File: config.mk
export PLATFORM = ihp-sg13g2
export DESIGN_NAME = hp_drain_animator_flat
export DESIGN_NICKNAME = d
export VERILOG_FILES = /design/src/rtl/hp_drain_animator_if.sv /design/src/rtl/hp_drain_animator.sv /design/src/flat_wrapper.sv
export SDC_FILE = /design/constraint.sdc
export NUM_CORES = 1
export LEC_CHECK = 0
export BUFFER_PORTS_ARGS = -buffer_cell sg13g2_buf_2
export CELL_PAD_IN_SITES_DETAIL_PLACEMENT = 0
export CELL_PAD_IN_SITES_GLOBAL_PLACEMENT = 1
export CORE_MARGIN = 22
export CORE_UTILIZATION = 25
export CTS_CLUSTER_DIAMETER = 80
export DETAILED_ROUTE_END_ITERATION = 16
export MAX_ROUTING_LAYER = Metal4
export PLACE_DENSITY_LB_ADDON = 0.05
export SLEW_MARGIN = 20
export SYNTH_ARGS = -nofsm -noshare
export SYNTH_HDL_FRONTEND = slang
export SYNTH_SLANG_ARGS = --single-unit
File: constraint.sdc
create_clock -name clk -period 1.7 [get_ports clk]
set_input_delay 0.34 -clock clk [delete_from_list [all_inputs] [get_ports clk]]
set_output_delay 0.34 -clock clk [all_outputs]
set_load 0.005 [all_outputs]
File: src/rtl/hp_drain_animator_if.sv
// Handshake bundle between the battle datapath and one HP display animator.
// The master side supplies the live HP and the load strobe; the animator (slave) returns the display state.
interface hp_drain_animator_if #(
  parameter int HP_W = 4
);
  logic [HP_W-1:0] target_hp;
  logic            load;
  logic [HP_W-1:0] disp_hp;
  logic            busy;
  logic            done;
  logic            low_blink;

  modport master (
    output target_hp, load,
    input  disp_hp, busy, done, low_blink
  );

  modport slave (
    input  target_hp, load,
    output disp_hp, busy, done, low_blink
  );
endinterface

File: src/rtl/hp_drain_animator.sv
// Steps a displayed HP value toward the live HP one point per tick, reporting busy/done,
// and drives a low-HP warning LED (steady at zero, blinking inside the low band).
module hp_drain_animator #(
  parameter int HP_W       = 4,
  parameter int TICK_DIV   = 25000000,
  parameter int CNT_W      = 25,
  parameter int LOW_THRESH = 3
) (
  input  logic               clk,
  input  logic               rst,
  hp_drain_animator_if.slave bus
);
  typedef enum logic {IDLE, STEP} state_t;

  state_t           state;
  logic [CNT_W-1:0] step_cnt;
  logic [CNT_W-1:0] blink_cnt;
  logic [HP_W-1:0]  disp_hp;
  logic [HP_W-1:0]  next_hp;
  logic             busy;
  logic             done;
  logic             low_blink;
  logic             tick_end;
  logic             blink_wrap;
  logic             in_low_band;

  assign bus.disp_hp   = disp_hp;
  assign bus.busy      = busy;
  assign bus.done      = done;
  assign bus.low_blink = low_blink;

  assign tick_end    = (step_cnt == CNT_W'(TICK_DIV - 1));
  assign blink_wrap  = (blink_cnt == CNT_W'(TICK_DIV - 1));
  assign in_low_band = (disp_hp != '0) && (disp_hp <= HP_W'(LOW_THRESH));
  // Only ever used when target differs from the display, so it never wraps.
  assign next_hp     = (bus.target_hp > disp_hp) ? disp_hp + HP_W'(1) : disp_hp - HP_W'(1);

  always_ff @(posedge clk or posedge rst) begin
    if (rst) begin
      state    <= IDLE;
      step_cnt <= '0;
      disp_hp  <= '0;
      busy     <= 1'b0;
      done     <= 1'b0;
    end else begin
      done <= 1'b0;
      case (state)
        IDLE: begin
          if (bus.load) begin
            disp_hp <= bus.target_hp;
          end else if (bus.target_hp != disp_hp) begin
            state    <= STEP;
            busy     <= 1'b1;
            step_cnt <= '0;
          end
        end
        STEP: begin
          if (bus.load) begin
            disp_hp <= bus.target_hp;
            busy    <= 1'b0;
            state   <= IDLE;
          end else if (bus.target_hp == disp_hp) begin
            busy  <= 1'b0;
            done  <= 1'b1;
            state <= IDLE;
          end else if (tick_end) begin
            step_cnt <= '0;
            disp_hp  <= next_hp;
            if (next_hp == bus.target_hp) begin
              busy  <= 1'b0;
              done  <= 1'b1;
              state <= IDLE;
            end
          end else begin
            step_cnt <= step_cnt + CNT_W'(1);
          end
        end
        default: state <= IDLE;
      endcase
    end
  end

  // Blink timebase runs regardless of animation state so the LED rhythm stays even.
  always_ff @(posedge clk or posedge rst) begin
    if (rst) begin
      blink_cnt <= '0;
      low_blink <= 1'b0;
    end else begin
      blink_cnt <= blink_wrap ? '0 : blink_cnt + CNT_W'(1);
      if (disp_hp == '0) begin
        low_blink <= 1'b1;
      end else if (in_low_band) begin
        if (blink_wrap) low_blink <= ~low_blink;
      end else begin
        low_blink <= 1'b0;
      end
    end
  end
endmodule

File: src/flat_wrapper.sv
// flat-port wrapper written by rule: the top's interface ports become plain ports
module hp_drain_animator_flat 
#(
  parameter int HP_W       = 4,
  parameter int TICK_DIV   = 25000000,
  parameter int CNT_W      = 25,
  parameter int LOW_THRESH = 3
)
  (clk, rst, bus_target_hp, bus_load, bus_disp_hp, bus_busy, bus_done, bus_low_blink);
  hp_drain_animator_if #(.HP_W(HP_W)) bus_i ();
  input  logic clk;
  input  logic rst;
  input wire logic [$bits(bus_i.target_hp)-1:0] bus_target_hp;
  input wire logic [$bits(bus_i.load)-1:0] bus_load;
  output wire logic [$bits(bus_i.disp_hp)-1:0] bus_disp_hp;
  output wire logic [$bits(bus_i.busy)-1:0] bus_busy;
  output wire logic [$bits(bus_i.done)-1:0] bus_done;
  output wire logic [$bits(bus_i.low_blink)-1:0] bus_low_blink;
  assign bus_i.target_hp = bus_target_hp;
  assign bus_i.load = bus_load;
  assign bus_disp_hp = bus_i.disp_hp;
  assign bus_busy = bus_i.busy;
  assign bus_done = bus_i.done;
  assign bus_low_blink = bus_i.low_blink;
  hp_drain_animator #(.HP_W(HP_W), .TICK_DIV(TICK_DIV), .CNT_W(CNT_W), .LOW_THRESH(LOW_THRESH)) u_core (.clk(clk), .rst(rst), .bus(bus_i));
endmodule
==> results of run 1 <==
-- per-stage QoR --
step / std cells / utilization (%) / power, mW / setup WS (ns) / instance area [um2]
2_1_floorplan: 375 / - / 2.21 / 0.135 / 5960
3_3_place_gp: 413 / 26.8 / 2.34 / 0.150 / 6250
3_5_place_dp: 413 / 26.8 / 2.33 / 0.106 / 6250
4_1_cts: 436 / 30.2 / 4.31 / 0.155 / 7040
5_1_grt: 436 / 30.2 / 4.42 / 0.0233 / 7040
6_report: 436 / 30.2 / 4.26 / 0.184 / 7040
-- placed cells by master, fill, tap and decap left out, types with 7 or more instances in the layout --
master / count
buf_1: 32
inv_1: 28
nor2_1: 43
xor2_1: 19
xnor2_1: 24
nor3_1: 17
nand3_1: 18
o21ai_1: 23
nand2_1: 34
nor2b_1: 7
buf_16: 16
a22oi_1: 9
nand4_1: 10
nand2b_1: 11
dfrbpq_1: 58
buf_2: 17
a21o_1: 9
a21oi_1: 19
-- registers in the layout, summed over array words and instances (netlist names) --
signal / count
u_core.state: 1
u_core.bus.disp_hp: 4
u_core.bus.busy: 1
u_core.blink_cnt: 25
u_core.bus.done: 1
u_core.step_cnt: 25
u_core.bus.low_blink: 1
-- routing by layer --
layer | GRT usage, % | up-vias | routed length [um]
Metal1 | - | 1454 | -
Metal2 | 9.44 | 1214 | 5870
Metal3 | 7.21 | 9 | 5300
Metal4 | 0 | 0 | 27
Metal5 | - | - | 0
-- power by group through the flow --
stage	clock, mW	sequential (mW)	combinational, mW
2_1_floorplan	0	1.99	0.213
5_1_grt	2.06	2.00	0.351
4_1_cts	2.00	2.00	0.316
3_5_place_dp	0	2.01	0.316
3_3_place_gp	0	2.01	0.321
6_report	1.95	1.99	0.310
-- tightest hold or removal path, cell delays in order --
cell     delay (ns)
buf_2          0.07
nand2_1        0.04
o21ai_1        0.04
-- final timing paths --
kind                                    endpoint  slack [ns]           startpoint
min reg2reg                  u_core.blink_cnt[7]        0.29  u_core.blink_cnt[7]
min                        u_core.bus.disp_hp[0]        0.24     bus_target_hp[0]
max in group asynchronous    u_core.blink_cnt[2]        0.89                  rst
min in group asynchronous    u_core.step_cnt[22]        0.44                  rst
max                          u_core.step_cnt[19]        0.18   u_core.step_cnt[0]
max reg2reg                  u_core.step_cnt[19]        0.18   u_core.step_cnt[0]
-- logic make-up after synthesis --
logic type             after synthesis  synth area share, %
buffers and inverters               34                 3.99
AND/OR/NAND/NOR                    179                 27.7
XOR/XNOR                            43                 10.5
AO/OA/AOI/OAI                       61                 10.2
flip-flops                          58                 47.7
-- final cells by class --
type / instances / area, um2 / share of cell area [%]
timing repair buffer: 50 / 410 / 5.83
clock buffer: 17 / 749 / 10.6
inverter: 22 / 120 / 1.70
sequential: 58 / 2840 / 40.4
clock inverter: 6 / 32.7 / 0.464
multi-input combinational: 283 / 2880 / 41.0
==> impl_metrics.csv, run 1 <==
group,metric,value,unit
status,status,"finished with violations",
status,violations,"max-fanout violations",
yosys,synth_commonest_cells,"dfrbpq_1 (58), nor2_1 (43), nand2_1 (34)",
power,power_frac_comb,7.3,%
clock_network,cts.htree.levels,4,
route,viasPerCell,6.14,
critical_path,crit_chain,"and4_1, nand4_1, buf_1, nor4_2, nand4_1, xor2_1, nor2_2",
cells_and_area,nFillCells,1560,
floorplan,nWellTaps,0,
power,p_leak,1050,nW
sta,fin_skew,0.00653,ns
route,drt_wl_total,11200,um
clock_network,insertion_delay,0.30,ns
yosys,yosys.cell_types.count,33,
placement,globalplace.congestion,0.581,
clock_network,holdBufCountCts,0,
floorplan,die_y,198,um
route,ant_nets,0,
yosys,synth_most_common_cell,"dfrbpq_1",
sta,period_needed,1.52,ns
clock_network,cts-resized-gates,0,
clock_network,root_buffer,"buf_8",
clock_network,path_clk_slew,0.03,ns
yosys,synth_cells,375,
route,first_pass_iters,4,
clock_network,cts_inserted_buffers,17,
floorplan,initial_core_util,25.6,%
cells_and_area,antennaDiodeCount,0,
floorplan,dieWidth,198,um
sta,whs,0.241,ns
placement,dp_hpwl,8340,um
clock_network,clockBufferDepth,2,
clock_network,cts_tree,"done",
critical_path,path_max_fanout,7,
worst_hold_path,hold_path_depth,3,
power,switching_share,18.3,%
grt,track_usage,5.70,%
sta,rsz0062_at_grt,"false",
sta,finalSetupViolations,0,
sta,drv_fanout,1,
grt,grt.overflow.total,0,
route,drtIter0Drc,88,
yosys,yosysSeqAreaShare,47.7,%
critical_path,arrival,1.69,ns
route,vias,2677,
sta,slew_headroom,88.7,%
yosys,synth.net_count,382,
grt,grt_max_degree,17,
grt,grt_pass1_wl,17900,um
critical_path,path_buf_inv,1,
clock_network,postCtsSetupBuffers,0,
yosys,netlist.area_leader.share,47.7,%
critical_path,slowest_delay,0.26,ns
critical_path,crit_family,"simple AND/OR/NAND/NOR gates",
power,ir_worst_vdd,11.2,mV
cells_and_area,drive_gt1_share,10.1,%
cells_and_area,areaGrowthSynthToFinish,18.0,%
yosys,synth_area,0.00596,mm2
critical_path,slowest_stage,"and4_1",
sta,hold_violations,0,
floorplan,die_area,0.0394,mm2
clock_network,clkSinkCount,58,
yosys,yosys-top-cells-area,"dfrbpq_1 (48%), xnor2_1 (5.8%), nor2_1 (5.2%)",
critical_path,cp-end-kind,"register",
sta,drv_slew,0,
yosys,ys_ff_latch,58,
critical_path,cp.depth,7,
sta,clock.fmax,659,MHz
route,wl_per_cell,25.7,um
placement,io_buffers,13,
power,p_switching,0.780,mW
critical_path,cp-start-kind,"register",
critical_path,worstPathRequired,1.87,ns
critical_path,path_class,"reg -> reg",
cells_and_area,nets,439,
yosys,yosysTopAreaCell,"dfrbpq_1",
critical_path,r2r_cells,7,
grt,antenna_found_initial,0,
grt,grt_pass1_vias,2857,
route,route.detailed.drc,0,
power,pwr-share-seq,46.8,%
critical_path,critPathMostFrequentCell,"nand4_1",
sta,worst_pin_slew,0.283,ns
worst_hold_path,hold_path.class,"in -> reg",
floorplan,pin_count,14,
floorplan,core_area,0.0233,mm2
yosys,ys_warn_count,1,
power,internal_power,3.48,mW
power,p_clk_share,45.9,%
flow_run,drv_cap,0,
yosys,synthFlopType,"dfrbpq_1",
floorplan,fp-row-count,40,
power,power.density,605,mW/mm2
yosys,synth_area_per_cell,15.9,um2
sta,fin_setup_tns,0,ns
sta,period_share,89.2,%
Note: power is estimated with default switching activity, not from simulation.
==> inputs of run 2 (changes only) <==
- CAP_MARGIN: default -> 20
- CTS_BUF_LIST: default -> sg13g2_buf_2
==> run 2 against run 1 <==
Compared with the run above:
- clock power decreased by 72%
- die area unchanged
- routed wire length increased by 0.11%
- the flow still finishes with violations (max-fanout violations)
==> impl_metrics.csv, run 2 (synthesis gave the netlist of run 1 again) <==
group,metric,value,unit
floorplan,nWellTaps,0,
floorplan,initial_core_util,25.6,%
power,power.density,440,mW/mm2
sta,worst_pin_slew,0.283,ns
sta,hold_violations,0,
power,power,2.83,mW
cells_and_area,nets,440,
critical_path,worstPathRequired,1.91,ns
cells_and_area,final_common_cell,"dfrbpq_1",
floorplan,fp-row-count,40,
clock_network,insertion_delay,0.34,ns
critical_path,slowest_stage,"and4_1",
route,drtIter0Drc,62,
flow_run,drv_cap,0,
grt,antenna_found_initial,0,
cells_and_area,largestRegisters,"u_core.blink_cnt (25), u_core.step_cnt (25), u_core.bus.disp_hp (4)",
sta,rsz0062_at_grt,"false",
floorplan,dieWidth,198,um
clock_network,root_buffer,"buf_2",
grt,grt_pass1_wl,17800,um
critical_path,cp-end-kind,"register",
clock_network,cts-resized-gates,0,
clock_network,path_clk_slew,0.06,ns
sta,finalSetupViolations,0,
clock_network,clkSinkCount,58,
critical_path,r2r_cells,7,
cells_and_area,nFillCells,1613,
placement,placed_cells,413,
route,metal3_length,5290,um
grt,grt_max_degree,17,
critical_path,crit_chain,"and4_1, nand4_1, buf_1, nor4_2, nand3_1, xor2_1, nor2_1",
route,vias,2671,
floorplan,die_y,198,um
cells_and_area,final_cell_mix,"dfrbpq_1 (58), nor2_1 (43), nand2_1 (34), buf_2 (34), buf_1 (33)",
cells_and_area,multi_input_area,0.00288,mm2
grt,track_usage,5.67,%
sta,clock.fmax,662,MHz
critical_path,setup.worst_path.end,"u_core.step_cnt[24]",
clock_network,postCtsSetupBuffers,0,
placement,dp_hpwl,8340,um
route,route.detailed.drc,0,
critical_path,path_buf_inv,1,
sta,period_needed,1.51,ns
clock_network,cts_inserted_buffers,17,
sta,drv_slew,0,
critical_path,r2r_setup_slack,0.19,ns
grt,grt.overflow.total,0,
critical_path,cp-start-kind,"register",
sta,period_share,88.8,%
placement,post-place-ws,0.106,ns
sta,drv_fanout,1,
route,drt_wl_total,11200,um
critical_path,path_class,"reg -> reg",
clock_network,clockBufferDepth,2,
placement,io_buffers,13,
critical_path,crit_family,"simple AND/OR/NAND/NOR gates",
status,violations,"max-fanout violations",
clock_network,holdBufCountCts,0,
critical_path,path_max_fanout,7,
placement,globalplace.congestion,0.581,
floorplan,core_area,0.0233,mm2
sta,fin_ws,0.190,ns
cells_and_area,register_area,0.00284,mm2
sta,fin_skew,0.0114,ns
cells_and_area,areaGrowthSynthToFinish,8.16,%
route,drt-metal2-wl,5890,um
floorplan,pin_count,14,
critical_path,slowest_delay,0.26,ns
critical_path,arrival,1.72,ns
clock_network,cts.htree.levels,4,
power,p_leak,1070,nW
sta,whs,0.189,ns
critical_path,reg2reg_to,"u_core.step_cnt[24]",
cells_and_area,final_area,0.00645,mm2
route,first_pass_iters,4,
critical_path,crit_path_start,"u_core.step_cnt[0]",
cells_and_area,antennaDiodeCount,0,
critical_path,cp.depth,7,
sta,fin_setup_tns,0,ns
route,ant_nets,0,
cells_and_area,drive_gt1_share,10.1,%
grt,grt_pass1_vias,2859,
sta,slew_headroom,88.7,%
clock_network,cts_tree,"done",
route,viasPerCell,6.11,
route,wl_per_cell,25.7,um
floorplan,die_area,0.0394,mm2
critical_path,timing.rr.start,"u_core.step_cnt[0]",
status,status,"finished with violations",
power,ir_worst_vdd,2.28,mV
route,metal4RoutedLength,28,um
cells_and_area,final_util,27.7,%
cells_and_area,finalNonFillerCells,437,
worst_hold_path,hold_path.class,"in -> reg",
placement,dpl_cell_area,0.00625,mm2
==> run 2: per-layer routing <==
layer / part of all wire, % / GRT usage (%)
Metal2: 53 / 9.40
Metal3: 47 / 7.16
Metal4: 0.25 / 0
Metal5: 0 / -
==> run 2: where the power goes <==
group	internal, mW	switching, mW
registers	1.92	0.0559
logic	0.122	0.188
clock network	0.204	0.339
total	2.25	0.583
==> run 2: layout make-up <==
type / count / share of cell area [%]
Timing Repair Buffer: 51 / 6.47
Sequential cell: 58 / 44.1
Inverter: 22 / 1.86
Multi-Input combinational cell: 283 / 44.7
Clock buffer: 17 / 2.39
Clock inverter: 6 / 0.506
==> run 2: worst min-delay path by stage <==
| stage | startpoint | to | slack (ns) | depth (start not counted) |
|---|---|---|---|---|
| detailed placement | u_core.blink_cnt[17] | u_core.blink_cnt[17] | 0.29 | 1 |
| floorplan | u_core.blink_cnt[9] | u_core.blink_cnt[9] | 0.27 | 1 |
| finish | bus_target_hp[0] | u_core.bus.disp_hp[0] | 0.19 | 3 |
| CTS | bus_target_hp[0] | u_core.bus.disp_hp[0] | 0.15 | 3 |
| global placement | u_core.blink_cnt[17] | u_core.blink_cnt[17] | 0.28 | 1 |
| global route | bus_target_hp[0] | u_core.bus.disp_hp[0] | 0.14 | 3 |
==> run 2: tightest hold or removal path: cells and delay by family <==
kind,cells,cell delay (ns)
AO/OA/AOI/OAI,1,0.04
AND/OR/NAND/NOR,1,0.04
buffers and inverters,1,0.07
==> inputs of run 3 (changes only) <==
- clock period: 1.7 -> 1.39 ns (I/O delays scaled with it)
==> run 3 against run 2 <==
Compared with the run above:
- the flow still finishes with violations (max-fanout violations)
- maximum frequency increased by 14%
- sequential share of layout area fell by 3.2 points
- clock skew increased by 0.0011 ns
- critical endpoint is now u_core.step_cnt[14]
==> impl_metrics.csv, run 3 (synthesis gave the netlist of run 1 again) <==
group,metric,value,unit
status,status,"finished with violations",
status,violations,"max-fanout violations",
worst_hold_path,hold_path.class,"in -> reg",
floorplan,fp-row-count,40,
floorplan,nWellTaps,0,
sta,fin_ws,0.0606,ns
critical_path,worstPathRequired,1.61,ns
grt,grt_max_degree,17,
floorplan,die_y,198,um
placement,globalplace.congestion,0.577,
power,internal_power,2.93,mW
cells_and_area,register_area,0.00286,mm2
placement,post-place-ws,-0.0690,ns
sta,fin_skew,0.0125,ns
grt,busiest_layer,"Metal2",
sta,finalSetupViolations,0,
cells_and_area,drive_gt1_share,18.4,%
critical_path,cp-end-kind,"register",
cells_and_area,final_cell_mix,"buf_1 (63), buf_2 (50), dfrbpq_1 (46)",
clock_network,cts.htree.levels,4,
power,pwr-share-seq,65.3,%
grt,antenna_found_initial,0,
route,viasPerCell,5.74,
sta,period_needed,1.33,ns
grt,use_metal2,9.82,%
route,wl_per_cell,23.6,um
power,p_leak,1030,nW
flow_run,drv_cap,0,
clock_network,insertion_delay,0.33,ns
power,p_clk_share,22.0,%
sta,worst_pin_slew,0.266,ns
clock_network,path_clk_slew,0.06,ns
clock_network,root_buffer,"buf_2",
cells_and_area,nets,483,
clock_network,clkSinkCount,58,
cells_and_area,antennaDiodeCount,0,
grt,grtUsagemetal4,0,%
critical_path,slowest_delay,0.30,ns
sta,slew_headroom,89.4,%
sta,whs,0.162,ns
critical_path,path_class,"reg -> reg",
route,route.detailed.drc,0,
route,vias,2805,
sta,hold_violations,0,
route,drtIter0Drc,82,
cells_and_area,largestRegisters,"u_core.blink_cnt (25), u_core.step_cnt (25), u_core.bus.disp_hp (4)",
placement,dpl_cell_area,0.00658,mm2
route,drt_wl_total,11600,um
critical_path,slowest_stage,"or4_2",
cells_and_area,finalNonFillerCells,489,
critical_path,arrival,1.54,ns
clock_network,holdBufCountCts,0,
floorplan,initial_core_util,25.6,%
clock_network,clockBufferDepth,2,
cells_and_area,nFillCells,1632,
power,p_switching,0.746,mW
cells_and_area,final_common_cell,"buf_1",
grt,grt.overflow.total,0,
route,metal3_length,5260,um
grt,track_usage,5.69,%
cells_and_area,final_area,0.00700,mm2
power,power_frac_comb,12.7,%
clock_network,cts_tree,"done",
grt,grt_pass1_vias,2965,
grt,grt_pass1_wl,18200,um
route,ant_nets,0,
floorplan,core_area,0.0233,mm2
floorplan,dieWidth,198,um
cells_and_area,multi_input_area,0.00294,mm2
power,power,3.68,mW
placement,io_buffers,13,
floorplan,pin_count,14,
sta,fin_setup_tns,0,ns
floorplan,die_area,0.0394,mm2
cells_and_area,final_util,30.0,%
placement,dp_hpwl,8890,um
power,switching_share,20.3,%
power,ir_worst_vdd,3.71,mV
sta,clock.fmax,752,MHz
sta,period_share,95.6,%
critical_path,path_max_fanout,7,
clock_network,cts_inserted_buffers,17,
sta,drv_fanout,1,
placement,placed_cells,448,
route,first_pass_iters,4,
critical_path,cp-start-kind,"register",
grt,grt_use_metal3,6.91,%
sta,drv_slew,0,
critical_path,crit_chain,"and4_2, nand4_1, buf_4, or4_2, nor3_2, xnor2_1, nor2_1",
route,metal4RoutedLength,35,um
power,power.density,525,mW/mm2
route,drt-metal2-wl,6260,um
cells_and_area,areaGrowthSynthToFinish,17.4,%
sta,rsz0062_at_grt,"true",
run 3: layout make-up:
type,instances,area share (%)
multi-input cells,283,42.0
flip-flops and latches,58,40.9
repair buffers,94,11.5
clock buffers,26,3.37
inverters,22,1.74
clock inverters,6,0.467
run 3: power by group through the flow:
| stage | Clock, mW | Combinational [mW] | Sequential [mW] |
|---|---|---|---|
| finish | 0.807 | 0.467 | 2.40 |
| global route | 0.922 | 0.523 | 2.40 |
| CTS | 0.846 | 0.466 | 2.40 |
| detailed placement | 0 | 0.464 | 2.44 |
| global placement | 0 | 0.469 | 2.44 |
| floorplan | 0 | 0.261 | 2.44 |
run 3: final timing paths:
| kind | startpoint | end | slack (ns) | cells after the start |
|---|---|---|---|---|
| max | u_core.step_cnt[0] | u_core.step_cnt[14] | 0.06 | 7 |
| min | bus_load | u_core.bus.disp_hp[0] | 0.16 | 2 |
| max reg2reg | u_core.step_cnt[0] | u_core.step_cnt[14] | 0.06 | 7 |
| min reg2reg | u_core.blink_cnt[3] | u_core.blink_cnt[3] | 0.29 | 1 |
| max in group asynchronous | rst | u_core.step_cnt[2] | 0.81 | 4 |
| min in group asynchronous | rst | u_core.blink_cnt[22] | 0.22 | 2 |
run 3: what timing repair did:
action                     CTS  global route
resized for setup            1            19
pin swaps                    2            14
hold endpoints to repair     0             0
setup endpoints to repair    4            31
setup buffers                1             8
run 3: metal layers:
| layer | part of all wire [%] | up-vias |
|---|---|---|
| Metal1 | - | 1541 |
| Metal2 | 54 | 1255 |
| Metal3 | 46 | 9 |
| Metal4 | 0.30 | 0 |
| Metal5 | 0 | - |
run 3: worst max-delay path, delay by kind of cell, from the launching register on:
family                 cells  cell delay [ns]
AND/OR/NAND/NOR            5             0.79
flip-flops                 1             0.19
XOR/XNOR                   1             0.11
buffers and inverters      1             0.13
